===== config.mk =====
export PLATFORM = asap7
export DESIGN_NAME = cdf_accumulate_flat
export DESIGN_NICKNAME = d
export VERILOG_FILES = /design/src/rtl/cdf_pkg.sv /design/src/rtl/cdf_accumulate_if.sv /design/src/rtl/cdf_sat_add.sv /design/src/rtl/cdf_accumulate.sv /design/src/flat_wrapper.sv
export SDC_FILE = /design/constraint.sdc
export NUM_CORES = 1
export LEC_CHECK = 0
export BUFFER_PORTS_ARGS = -buffer_cell BUFx2_ASAP7_75t_R
export CAP_MARGIN = 0
export CORE_ASPECT_RATIO = 0.7
export CORE_UTILIZATION = 57
export CORNER = TC
export DETAILED_ROUTE_END_ITERATION = 16
export PLACE_DENSITY = 0.95
export SYNTH_ARGS = -nofsm -noshare
export SYNTH_HDL_FRONTEND = slang
export SYNTH_SLANG_ARGS = --single-unit

===== constraint.sdc =====
# times in ps, capacitances in fF
create_clock -name clock -period 790 [get_ports clock]
set_clock_uncertainty 10 [all_clocks]
set_input_delay 118.5 -clock clock [delete_from_list [all_inputs] [get_ports clock]]
set_output_delay 118.5 -clock clock [all_outputs]
set_load 5 [all_outputs]

===== src/rtl/cdf_pkg.sv =====
// Shared widths, tag, FSM states and write-word packing for the CDF accumulate stage
// of the histogram-equalisation pipe.
package cdf_pkg;

   localparam int DATA_W = 20;
   localparam int ADDR_W = 16;
   localparam int BUS_W  = 128;
   localparam int TAG_W  = 16;

   localparam logic [TAG_W-1:0]  CDF_TAG = 16'hAAAA;
   localparam logic [DATA_W-1:0] CDF_MAX = {DATA_W{1'b1}};

   typedef enum logic [1:0] {
      IDLE   = 2'd0,
      ACCUM  = 2'd1,
      FINISH = 2'd2
   } state_t;

   function automatic logic [BUS_W-1:0] pack_word(input logic [DATA_W-1:0] cdf);
      return {{(BUS_W-TAG_W-DATA_W){1'b0}}, CDF_TAG, cdf};
   endfunction

endpackage


===== src/rtl/cdf_accumulate_if.sv =====
// Fetch-to-accumulate beat stream plus the CDF write port and pass results.
interface cdf_accumulate_if;
   import cdf_pkg::*;

   logic                start;
   logic [DATA_W-1:0]   AccumlateIn;
   logic                StartIn;
   logic [ADDR_W-1:0]   StoreAddressIn;
   logic                done_in;
   logic [BUS_W-1:0]    WriteBus;
   logic [ADDR_W-1:0]   WriteAddress;
   logic                WriteEnable;
   logic [DATA_W-1:0]   CdfMin;
   logic [DATA_W-1:0]   CdfTotal;
   logic                done;

   modport slave (
      input  start, AccumlateIn, StartIn, StoreAddressIn, done_in,
      output WriteBus, WriteAddress, WriteEnable, CdfMin, CdfTotal, done
   );

   modport master (
      output start, AccumlateIn, StartIn, StoreAddressIn, done_in,
      input  WriteBus, WriteAddress, WriteEnable, CdfMin, CdfTotal, done
   );

endinterface


===== src/rtl/cdf_sat_add.sv =====
// Combinational unsigned adder that clamps to all-ones on carry-out and flags it.
module cdf_sat_add
   import cdf_pkg::*;
#(
   parameter int W = DATA_W
) (
   input  logic [W-1:0] a,
   input  logic [W-1:0] b,
   output logic [W-1:0] sum,
   output logic         sat
);

   logic [W:0] full;

   // Widen by one bit so the carry-out is the saturation flag.
   always_comb begin
      full = {1'b0, a} + {1'b0, b};
      sat  = full[W];
      if (sat) begin
         sum = {W{1'b1}};
      end else begin
         sum = full[W-1:0];
      end
   end

endmodule


===== src/rtl/cdf_accumulate.sv =====
// Running-sum (CDF) stage: accumulates per-bin counts, writes each CDF word back to
// memory and reports the first non-zero CDF value and the pass total.
module cdf_accumulate
   import cdf_pkg::*;
#(
   parameter int                BINS      = 256,
   parameter logic [ADDR_W-1:0] WR_OFFSET = 16'h4000
) (
   input  logic             clock,
   input  logic             reset_n,
   cdf_accumulate_if.slave  bus
);

   localparam int             CNT_W   = $clog2(BINS + 1);
   localparam logic [CNT_W-1:0] CNT_LIM = CNT_W'(BINS);

   state_t              state,     state_nxt;
   logic [DATA_W-1:0]   sum,       sum_nxt;
   logic [CNT_W-1:0]    cnt,       cnt_nxt;
   logic                min_found, min_found_nxt;
   logic                sat_seen,  sat_seen_nxt;
   logic [BUS_W-1:0]    wr_bus,    wr_bus_nxt;
   logic [ADDR_W-1:0]   wr_addr,   wr_addr_nxt;
   logic                wr_en,     wr_en_nxt;
   logic [DATA_W-1:0]   min_val,   min_val_nxt;
   logic [DATA_W-1:0]   total_val, total_val_nxt;
   logic                pass_done, pass_done_nxt;

   logic                accept;
   logic                clear;
   logic [DATA_W-1:0]   add_sum;
   logic                sat_hit;
   logic [DATA_W-1:0]   sum_acc;

   cdf_sat_add #(.W(DATA_W)) u_sat_add (
      .a   (sum),
      .b   (bus.AccumlateIn),
      .sum (add_sum),
      .sat (sat_hit)
   );

   // Once clamped, the sum stays at full scale for the rest of the pass.
   assign sum_acc = (sat_seen || sat_hit) ? CDF_MAX : add_sum;

   // Next-state and next-output decode; abort (start low) outranks every other input.
   always_comb begin
      state_nxt     = state;
      sum_nxt       = sum;
      cnt_nxt       = cnt;
      min_found_nxt = min_found;
      sat_seen_nxt  = sat_seen;
      wr_bus_nxt    = wr_bus;
      wr_addr_nxt   = wr_addr;
      wr_en_nxt     = 1'b0;
      min_val_nxt   = min_val;
      total_val_nxt = total_val;
      pass_done_nxt = 1'b0;
      accept        = 1'b0;
      clear         = 1'b0;

      if (!bus.start) begin
         state_nxt = IDLE;
         clear     = 1'b1;
      end else begin
         case (state)
            IDLE: begin
               clear = 1'b1;
               if (bus.StartIn) begin
                  state_nxt = ACCUM;
                  accept    = 1'b1;
               end else begin
                  state_nxt = IDLE;
               end
            end
            ACCUM: begin
               accept = bus.StartIn && (cnt < CNT_LIM);
               if (bus.done_in) begin
                  state_nxt = FINISH;
               end else begin
                  state_nxt = ACCUM;
               end
            end
            FINISH: begin
               total_val_nxt = sum;
               pass_done_nxt = 1'b1;
            end
            default: begin
               state_nxt = IDLE;
               clear     = 1'b1;
            end
         endcase
      end

      if (clear) begin
         sum_nxt       = '0;
         cnt_nxt       = '0;
         min_found_nxt = 1'b0;
         sat_seen_nxt  = 1'b0;
         wr_bus_nxt    = '0;
         wr_addr_nxt   = '0;
         min_val_nxt   = '0;
         total_val_nxt = '0;
         pass_done_nxt = 1'b0;
      end else begin
         cnt_nxt = cnt;
      end

      // IDLE entry relies on sum being zero, which every path into IDLE guarantees.
      if (accept) begin
         sum_nxt      = sum_acc;
         sat_seen_nxt = sat_seen || sat_hit;
         cnt_nxt      = cnt + CNT_W'(1);
         wr_bus_nxt   = pack_word(sum_acc);
         wr_addr_nxt  = bus.StoreAddressIn + WR_OFFSET;
         wr_en_nxt    = 1'b1;
         if (!min_found && (sum_acc != '0)) begin
            min_val_nxt   = sum_acc;
            min_found_nxt = 1'b1;
         end else begin
            min_found_nxt = min_found;
         end
      end else begin
         wr_en_nxt = 1'b0;
      end
   end

   // FSM state register.
   always_ff @(posedge clock) begin
      if (!reset_n) begin
         state <= IDLE;
      end else begin
         state <= state_nxt;
      end
   end

   // Datapath and output registers.
   always_ff @(posedge clock) begin
      if (!reset_n) begin
         sum       <= '0;
         cnt       <= '0;
         min_found <= 1'b0;
         sat_seen  <= 1'b0;
         wr_bus    <= '0;
         wr_addr   <= '0;
         wr_en     <= 1'b0;
         min_val   <= '0;
         total_val <= '0;
         pass_done <= 1'b0;
      end else begin
         sum       <= sum_nxt;
         cnt       <= cnt_nxt;
         min_found <= min_found_nxt;
         sat_seen  <= sat_seen_nxt;
         wr_bus    <= wr_bus_nxt;
         wr_addr   <= wr_addr_nxt;
         wr_en     <= wr_en_nxt;
         min_val   <= min_val_nxt;
         total_val <= total_val_nxt;
         pass_done <= pass_done_nxt;
      end
   end

   assign bus.WriteBus     = wr_bus;
   assign bus.WriteAddress = wr_addr;
   assign bus.WriteEnable  = wr_en;
   assign bus.CdfMin       = min_val;
   assign bus.CdfTotal     = total_val;
   assign bus.done         = pass_done;

endmodule


===== src/flat_wrapper.sv =====
// flat-port wrapper written by rule: the top's interface ports become plain ports
module cdf_accumulate_flat import cdf_pkg::*;
#(
   parameter int                BINS      = 256,
   parameter logic [ADDR_W-1:0] WR_OFFSET = 16'h4000
)
  (clock, reset_n, bus_start, bus_AccumlateIn, bus_StartIn, bus_StoreAddressIn, bus_done_in, bus_WriteBus, bus_WriteAddress, bus_WriteEnable, bus_CdfMin, bus_CdfTotal, bus_done);
  cdf_accumulate_if bus_i ();
  input  logic clock;
  input  logic reset_n;
  input wire logic [$bits(bus_i.start)-1:0] bus_start;
  input wire logic [$bits(bus_i.AccumlateIn)-1:0] bus_AccumlateIn;
  input wire logic [$bits(bus_i.StartIn)-1:0] bus_StartIn;
  input wire logic [$bits(bus_i.StoreAddressIn)-1:0] bus_StoreAddressIn;
  input wire logic [$bits(bus_i.done_in)-1:0] bus_done_in;
  output wire logic [$bits(bus_i.WriteBus)-1:0] bus_WriteBus;
  output wire logic [$bits(bus_i.WriteAddress)-1:0] bus_WriteAddress;
  output wire logic [$bits(bus_i.WriteEnable)-1:0] bus_WriteEnable;
  output wire logic [$bits(bus_i.CdfMin)-1:0] bus_CdfMin;
  output wire logic [$bits(bus_i.CdfTotal)-1:0] bus_CdfTotal;
  output wire logic [$bits(bus_i.done)-1:0] bus_done;
  assign bus_i.start = bus_start;
  assign bus_i.AccumlateIn = bus_AccumlateIn;
  assign bus_i.StartIn = bus_StartIn;
  assign bus_i.StoreAddressIn = bus_StoreAddressIn;
  assign bus_i.done_in = bus_done_in;
  assign bus_WriteBus = bus_i.WriteBus;
  assign bus_WriteAddress = bus_i.WriteAddress;
  assign bus_WriteEnable = bus_i.WriteEnable;
  assign bus_CdfMin = bus_i.CdfMin;
  assign bus_CdfTotal = bus_i.CdfTotal;
  assign bus_done = bus_i.done;
  cdf_accumulate #(.BINS(BINS), .WR_OFFSET(WR_OFFSET)) u_core (.clock(clock), .reset_n(reset_n), .bus(bus_i));
endmodule

==> Word level (Yosys, flattened, before mapping) <==
Cells that the tools add are included.
{ "totals": {"register_bits": 119, "in_bits": 41, "out_inout_bits": 186, "elab_cells": 60} }
{ "op_classes": {"add_sub_neg": 3, "n_lt_le_gt_ge": 1, "n_eq_ne": 3, "mux": 27, "bitwise": 2, "reduce_logical": 13} }
{ "op_table": {"columns": ["cell", "count"], "rows": [
  ["$mux 20", 7],
  ["$mux 36", 2],
  ["$mux 16", 2],
  ["$add 20x20->21", 1],
  ["$reduce_bool 20->1", 1],
  ["$mux 9", 2],
  ["$add 16x15->16 const B", 1],
  ["$mux 1", 11],
  ["$add 9x1->9 const B", 1],
  ["$lt 9x9->1 const B", 1],
  ["$pmux 2 s3", 1],
  ["$reduce_and 2->1", 3],
  ["$reduce_or 2->1", 2],
  ["$reduce_or 3->1", 1],
  ["$eq 2x1->1 const B", 1],
  ["$eq 2x2->1 const B", 1],
  ["$logic_and 1x1->1", 2],
  ["$logic_not 2->1", 1],
  ["$mux 2", 1],
  ["$ne 2x2->1 const B", 1],
  ["$not 1->1", 2],
  ["$pmux 1 s2", 1],
  ["$reduce_bool 2->1", 1],
  ["$logic_not 1->1", 1],
  ["$logic_or 1x1->1", 1]
]} }

==> Logic depth before layout (Yosys ltp) <==
Gate-level depths: netlist (run 1).
{ "depth": {"ltp_word": 7, "ltp_mapped": 14, "mapped_depth_nobuf": 12} }

==> Cells and area by module <==
Synthesis (run 1) repeated with hierarchy kept, for this count alone.
{ "unflattened": {"hier_cells": 723, "hier_area_um2": 84.564} }
{ "modules_own_cells": {"columns": ["module", "n_inst", "cells_per_inst", "area_each_um2", "seq_area_each_um2"], "rows": [
  ["cdf_accumulate", 1, 550, 63.875, 26.827],
  ["cdf_sat_add", 1, 173, 20.689, 0.000]
]} }

==> Worst setup path after synthesis (run 1) <==
Ideal clock, no wire load.
{ "synth_path": {"path_type": "in2reg", "startpoint": "input bus_AccumlateIn[1]", "endpoint": "register u_core.min_val[10] (netlist: u_core.bus.CdfMin[10])", "setup_ps": 20.1, "arrival_ps": 504.6, "required_ps": 759.9, "path_slack_ps": 255.3, "stages": 13, "n_path_buf": 2, "cell_sequence": "INVx1 -> FAx1 -> MAJx2 -> MAJx2 -> XNOR2x2 -> AND5x1 -> AND4x1 -> AND4x1 -> AND5x1 -> AND4x1 -> BUFx6f -> BUFx12f -> AO211x2"} }
{ "synth_via": {"elab_chain_cells": 7} }
{ "synth_lines": {"columns": ["element", "line", "source"], "rows": [
  ["from (decl)", "flat_wrapper.sv:12", "input wire logic [$bits(bus_i.AccumlateIn)-1:0] bus_AccumlateIn;"],
  ["$add 20x20->21 (*)", "cdf_sat_add.sv:17", "full = {1'b0, a} + {1'b0, b};"],
  ["$mux 20 or $logic_or 1x1->1 (tied branches)", "cdf_sat_add.sv:19, cdf_accumulate.sv:43", null],
  ["$mux 20 (*)", "cdf_accumulate.sv:43", "assign sum_acc = (sat_seen || sat_hit) ? CDF_MAX : add_sum;"],
  ["$reduce_bool 20->1", "cdf_accumulate.sv:116", "if (!min_found && (sum_acc != '0)) begin"],
  ["$logic_and 1x1->1", "cdf_accumulate.sv:116", null],
  ["$mux 20 (*)", "cdf_accumulate.sv:116", null],
  ["$mux 20 (*)", "cdf_accumulate.sv:109", "if (accept) begin"],
  ["to (signal assigned)", "cdf_accumulate.sv:157", "min_val <= min_val_nxt;"],
  ["to (decl)", "cdf_accumulate.sv:25", "logic [DATA_W-1:0] min_val, min_val_nxt;"]
]} }
Every way passes the cells marked *; elsewhere a longest branch is shown, timed or not.
A chain may end at the register's enable or synchronous reset.

==> results.py, run 1 <==
metrics = {
    "setup_path": {
        "start_kind": "register",
        "worstPathArrival_ps": 603,
        "cp_max_fo": 16,
        "crit_type": "register to register",
        "r2r_slack_ps": 233,
        "crit_required_ps": 836,
        "cp-end-kind": "register",
    },
    "logic_synthesis": {
        "synth_warnings": 1,
        "synth.area.top_cells": "DFFHQNx1, BUFx2, INVx1, OA211x2, AO211x2",
        "yosysSeqAreaShare_pct": 30.4,
        "async_flop_share_pct": 0,
        "synth_area_per_cell_um2": 0.120,
        "syn_inst": 736,
        "synth_area_um2": 88.2,
        "synth_ff_type": "DFFHQNx1",
        "synth_top_area_cell": "DFFHQNx1",
        "yosys.cell_types.count": 43,
        "synth_top_area_share_pct": 30.4,
        "ys_ff_latch": 92,
    },
    "power_and_ir_drop": {
        "p_per_area_nw_per_um2": 3350,
        "peakVddDrop_mv": 1.17,
        "p_leak_nw": 84.6,
    },
    "floorplan": {
        "row_count": 38,
        "dieArea_um2": 209,
        "initial_utilization_pct": 58.1,
        "die_height_um": 12.4,
        "io_pins": 227,
        "core-area_um2": 152,
        "chipWidth_um": 16.9,
    },
    "clock_tree": {
        "root_buffer": "BUFx4",
        "ctsResizeCount": 0,
        "numCtsBuffers": 9,
        "cts.sinks": 92,
        "path_clk_slew_ps": 31,
        "worstSkewPairLatency_ps": 68,
        "post-cts-setup-buffer-count": 0,
        "cts_buffer_depth": 2,
        "cts_tree": "done",
        "hold_buffers": 0,
        "cts_max_level": 3,
    },
    "global_route": {
        "grt_max_degree": 41,
        "grt_pass1_vias": 5969,
        "grt_use_total_pct": 10.4,
        "grt_pass1_wl_um": 2830,
        "grt_overflow": 0,
    },
    "placed_design": {
        "hpwlAfterDp_um": 1460,
        "place_ws_ps": 183,
        "globalplace.congestion": 0.587,
        "placed_cell_area_um2": 94.1,
        "port_buffers": 126,
    },
    "finish": {
        "drive_above_1_share_pct": 37.9,
        "final_common_cell": "BUFx2",
        "antenna_cells": 0,
        "area_growth_pct": 9.36,
        "fin_nets": 883,
        "final_cell_mix": "BUFx2, TIELOx1, INVx1, DFFHQNx1, AND2x2",
        "nFillCells": 785,
        "design_area_um2": 96.4,
    },
    "sta": {
        "slew_violations": 0,
        "period_minus_slack_ps": 557,
        "report.final.hold_viol_count": 0,
        "setup_violations": 0,
        "relSlewSlack_pct": 29.3,
        "worstMarginPinSlew_ps": 226,
        "fin_crit_sh_pct": 70.5,
        "fmax_ghz": 1.80,
        "setup_slack_ps": 233,
        "setup_tns_ps": 0,
        "rsz0062_at_grt": "false",
    },
    "worst_hold_path": {
        "hold_path_class": "register to register",
    },
    "flow_run": {
        "drv_cap": 0,
    },
    "route": {
        "via_per_inst": 7.15,
        "wl_um": 1850,
        "antenna_left": 0,
        "drc_errors": 0,
        "dr.pass1.iters": 6,
        "vias": 6586,
        "drt_iter0_markers": 155,
        "wl_per_cell_um": 2.01,
    },
    "run_status": {
        "status": "completed",
    },
}
## cell usage after synthesis, types with 2 or more instances
cell,count
AND2x2,38
AND3x1,28
AND4x1,8
AND5x1,7
AO211x2,17
AO21x1,26
AO221x1,7
AO22x1,7
AO32x1,25
AOI211x1,3
AOI21x1,17
BUFx2,130
DFFHQNx1,92
INVx1,96
INVx2,9
INVx4,2
MAJx2,10
NAND2x1,35
NAND3x1,4
NOR2x1,30
NOR3x1,3
OA211x2,35
OA21x2,16
OAI21x1,5
OAI22x1,10
OR2x2,16
OR3x1,13
OR4x1,2
XNOR2x1,4
XNOR2x2,24
XOR2x2,5
## metal layers
| layer | GRT usage, % | up-vias | wire length (um) |
|---|---|---|---|
| M1 | - | 2493 | - |
| M2 | 25.9 | 3341 | 713 |
| M3 | 17.2 | 580 | 742 |
| M4 | 4.17 | 166 | 254 |
| M5 | 4.62 | 3 | 138 |
| M6 | 0 | 3 | 1 |
| M7 | 0 | - | 3 |
## where the power goes
part	internal, W	switching, W	leakage (nW)	total (W)
sequential	0.000141	0.00000288	20.3	0.000144
combinational	0.0000275	0.0000534	61.5	0.0000809
clock	0.0000478	0.0000494	2.84	0.0000972
total	0.000217	0.000106	84.6	0.000323
## sequential cells by signal (all words and copies together) (netlist names)
| name | flops |
|---|---|
| u_core.bus.CdfMin | 20 |
| u_core.bus.CdfTotal | 20 |
| u_core.bus.WriteAddress | 16 |
| u_core.bus.WriteBus | 21 |
| u_core.bus.WriteEnable | 1 |
| u_core.bus.done | 1 |
| u_core.cnt | 9 |
| u_core.min_found | 1 |
| u_core.sat_seen | 1 |
| u_core.state | 2 |
## critical path, cell delays in order (launching register included)
cell	delay, ps
DFFHQNx1	70
INVx2	18
NAND2x1	20
FAx1	27
MAJx2	38
MAJx2	31
XNOR2x2	34
AND5x1	42
AND4x1	34
AND4x1	36
AND5x1	41
AND4x1	89
AO211x2	49
## cells by family (layout without fill, tap and decap cells)
group | Yosys count | count (layout) | synth area share (%)
AOI/OAI and AO/OA | 173 | 173 | 25.2
xor gates and xnor gates | 33 | 33 | 6.07
other | 1 | 100 | 0.0496
buffers and inverters | 239 | 249 | 16.8
and+or+nand+nor | 187 | 187 | 19.8
DFF | 92 | 92 | 30.4
adders and majority gates | 11 | 11 | 1.72
## worst paths after layout
| kind | startpoint | to | cells after the start |
|---|---|---|---|
| hold reg to reg | u_core.bus.WriteAddress[14] | u_core.bus.WriteAddress[14] | 1 |
| hold / removal | u_core.bus.WriteAddress[14] | u_core.bus.WriteAddress[14] | 1 |
| setup reg to reg | u_core.bus.WriteBus[0] | u_core.bus.CdfMin[0] | 12 |
| setup / recovery | u_core.bus.WriteBus[0] | u_core.bus.CdfMin[0] | 12 |
## metrics by stage
step,utilization [%],power [W],hold WS [ps],cells
after floorplan,-,0.000225,40.6,835
after global placement,62.0,0.000229,42.9,906
after detailed placement,62.0,0.000230,43.2,906
after CTS,63.5,0.000322,42.9,921
after global routing,63.5,0.000330,45.8,921
final,63.5,0.000323,42.9,921
## layout make-up
| cell class | instances | area (um2) | share of cell area, % |
|---|---|---|---|
| tap | 76 | 2.22 | 2.30 |
| inverter | 107 | 4.90 | 5.08 |
| multi-input combinational | 404 | 46.5 | 48.2 |
| tie | 100 | 4.37 | 4.54 |
| clock inverter | 2 | 0.437 | 0.454 |
| timing repair buffer | 127 | 9.27 | 9.62 |
| sequential | 92 | 26.8 | 27.8 |
| clock buffer | 13 | 1.88 | 1.95 |
(Power assumes the default switching activity.)
==> run 2, diff against run 1 <==
CORE_UTILIZATION = 53   (was 57)
PLACE_DENSITY = 0.9   (was 0.95)
clock period = 520 ps   (was 790 ps; I/O delays follow)
==> results.py, run 2 (synthesized netlist as in run 1, its figures left out) <==
metrics = {
    "clock_tree": {
        "post-cts-setup-buffer-count": 0,
        "cts_max_level": 3,
        "numCtsBuffers": 9,
        "cts.sinks": 92,
        "hold_buffers": 0,
        "worstSkewPairLatency_ps": 68,
        "cts_buffer_depth": 2,
        "root_buffer": "BUFx4",
        "ctsResizeCount": 0,
        "cts_tree": "done",
        "path_clk_slew_ps": 29,
    },
    "floorplan": {
        "dieArea_um2": 223,
        "initial_utilization_pct": 54.6,
        "core-area_um2": 161,
        "io_pins": 227,
        "chipWidth_um": 17.4,
        "row_count": 39,
        "die_height_um": 12.8,
    },
    "route": {
        "drc_errors": 0,
        "wl_m4_um": 261,
        "dr.pass1.iters": 4,
        "vias": 6577,
        "wl_m3_um": 772,
        "wl_per_cell_um": 2.01,
        "drt_iter0_markers": 158,
        "wl_um": 1870,
        "m2_length_um": 717,
        "antenna_left": 0,
        "via_per_inst": 7.07,
    },
    "global_route": {
        "grt_pass1_wl_um": 2850,
        "grt_overflow": 0,
        "use_m3_pct": 16.8,
        "grtUsagem2_pct": 24.3,
        "top_usage_layer": "M2",
        "grt_use_m4_pct": 4.77,
        "grt_max_degree": 38,
        "grt_use_total_pct": 9.92,
        "grt_pass1_vias": 5876,
    },
    "finish": {
        "final_common_cell": "BUFx2",
        "nFillCells": 847,
        "design_area_um2": 97.1,
        "drive_above_1_share_pct": 38.4,
        "instances_no_fill": 930,
        "antenna_cells": 0,
        "fin_nets": 889,
        "area_growth_pct": 10.2,
        "largest_reg_flops": 21,
        "final_cell_mix": "BUFx2, TIELOx1, INVx1, DFFHQNx1, AND2x2",
    },
    "sta": {
        "relSlewSlack_pct": 46.2,
        "setup_tns_ps": 0,
        "slew_violations": 0,
        "worstMarginPinSlew_ps": 172,
        "fin_crit_sh_pct": 96.3,
        "fmax_ghz": 2.00,
        "period_minus_slack_ps": 501,
        "rsz0062_at_grt": "false",
        "report.final.hold_viol_count": 0,
        "setup_violations": 0,
    },
    "setup_path": {
        "crit_top_cell": "AND4x1",
        "crit_buf_inv": 2,
        "path_cells": "INVx2, NAND2x1, FAx1, MAJx2, MAJx2, XNOR2x2, AND5x1, AND4x1, AND4x1, AND5x1, AND4x1, BUFx6f, AO211x2",
        "crit_required_ps": 566,
        "slowest_delay_ps": 69,
        "cpMaxStageDelayCell": "DFFHQNx1",
        "crit_family": "simple AND/OR/NAND/NOR gates",
        "r2r_slack_ps": 19,
        "worstPathArrival_ps": 547,
        "start_kind": "register",
        "crit_type": "register to register",
        "cp_max_fo": 16,
        "cp-end-kind": "register",
    },
    "power_and_ir_drop": {
        "peakVddDrop_mv": 2.03,
        "p_per_area_nw_per_um2": 5070,
        "p_leak_nw": 85.8,
    },
    "placed_design": {
        "globalplace.congestion": 0.581,
        "hpwlAfterDp_um": 1490,
        "port_buffers": 126,
        "placed_cell_area_um2": 94.7,
        "place_inst": 914,
    },
    "flow_run": {
        "drv_cap": 0,
    },
    "worst_hold_path": {
        "hold_path_class": "primary input to register",
    },
    "run_status": {
        "status": "completed",
    },
}
==> run 2: cell count changes in the layout (fill, tap and decap cells not counted), sizes merged <==
| cell | before | now |
|---|---|---|
| BUF | 140 | 145 |
| INV | 108 | 110 |
==> run 2: final cells by class <==
class | instances | area (um2) | share of cell area, %
multi-input cells | 404 | 46.5 | 47.9
flip-flops and latches | 92 | 26.8 | 27.6
repair buffers | 133 | 9.86 | 10.2
inverters | 107 | 4.90 | 5.05
tie cells | 100 | 4.37 | 4.50
well taps | 78 | 2.27 | 2.34
clock buffers | 12 | 1.76 | 1.82
clock inverters | 4 | 0.612 | 0.631
==> run 2: power breakdown <==
part           internal [W]  switching [W]  leakage, nW
sequential         0.000215     0.00000433         20.3
combinational     0.0000424      0.0000810         62.6
clock             0.0000712      0.0000779         2.90
total              0.000329       0.000163         85.8
==> run 2: final timing paths <==
path	startpoint	end	cells past startpoint
worst min register to register	u_core.bus.WriteAddress[14]	u_core.bus.WriteAddress[14]	1
worst min-delay path	bus_StoreAddressIn[14]	u_core.bus.WriteAddress[14]	2
worst max register to register	u_core.bus.WriteBus[0]	u_core.bus.CdfMin[6]	13
worst max-delay path	u_core.bus.WriteBus[0]	u_core.bus.CdfMin[6]	13
==> run 2: per-layer routing <==
metal  vias up  share of wire [%]
M7           -                  0
M3         533                 41
M6           0                  0
M5           0                6.3
M1        2505                  -
M2        3367                 38
M4         172                 14
==> run 2: metrics by stage <==
stage          total power, W  setup WS, ps  utilization, %  hold WS [ps]
5_1_grt              0.000505          7.64            60.1          5.61
3_3_place_gp         0.000350          9.39            58.7          42.4
4_1_cts              0.000492          20.0            60.1          8.40
6_report             0.000492          19.1            60.1          9.99
2_1_floorplan        0.000342          5.89               -          40.6
3_5_place_dp         0.000350          3.57            58.7          42.8
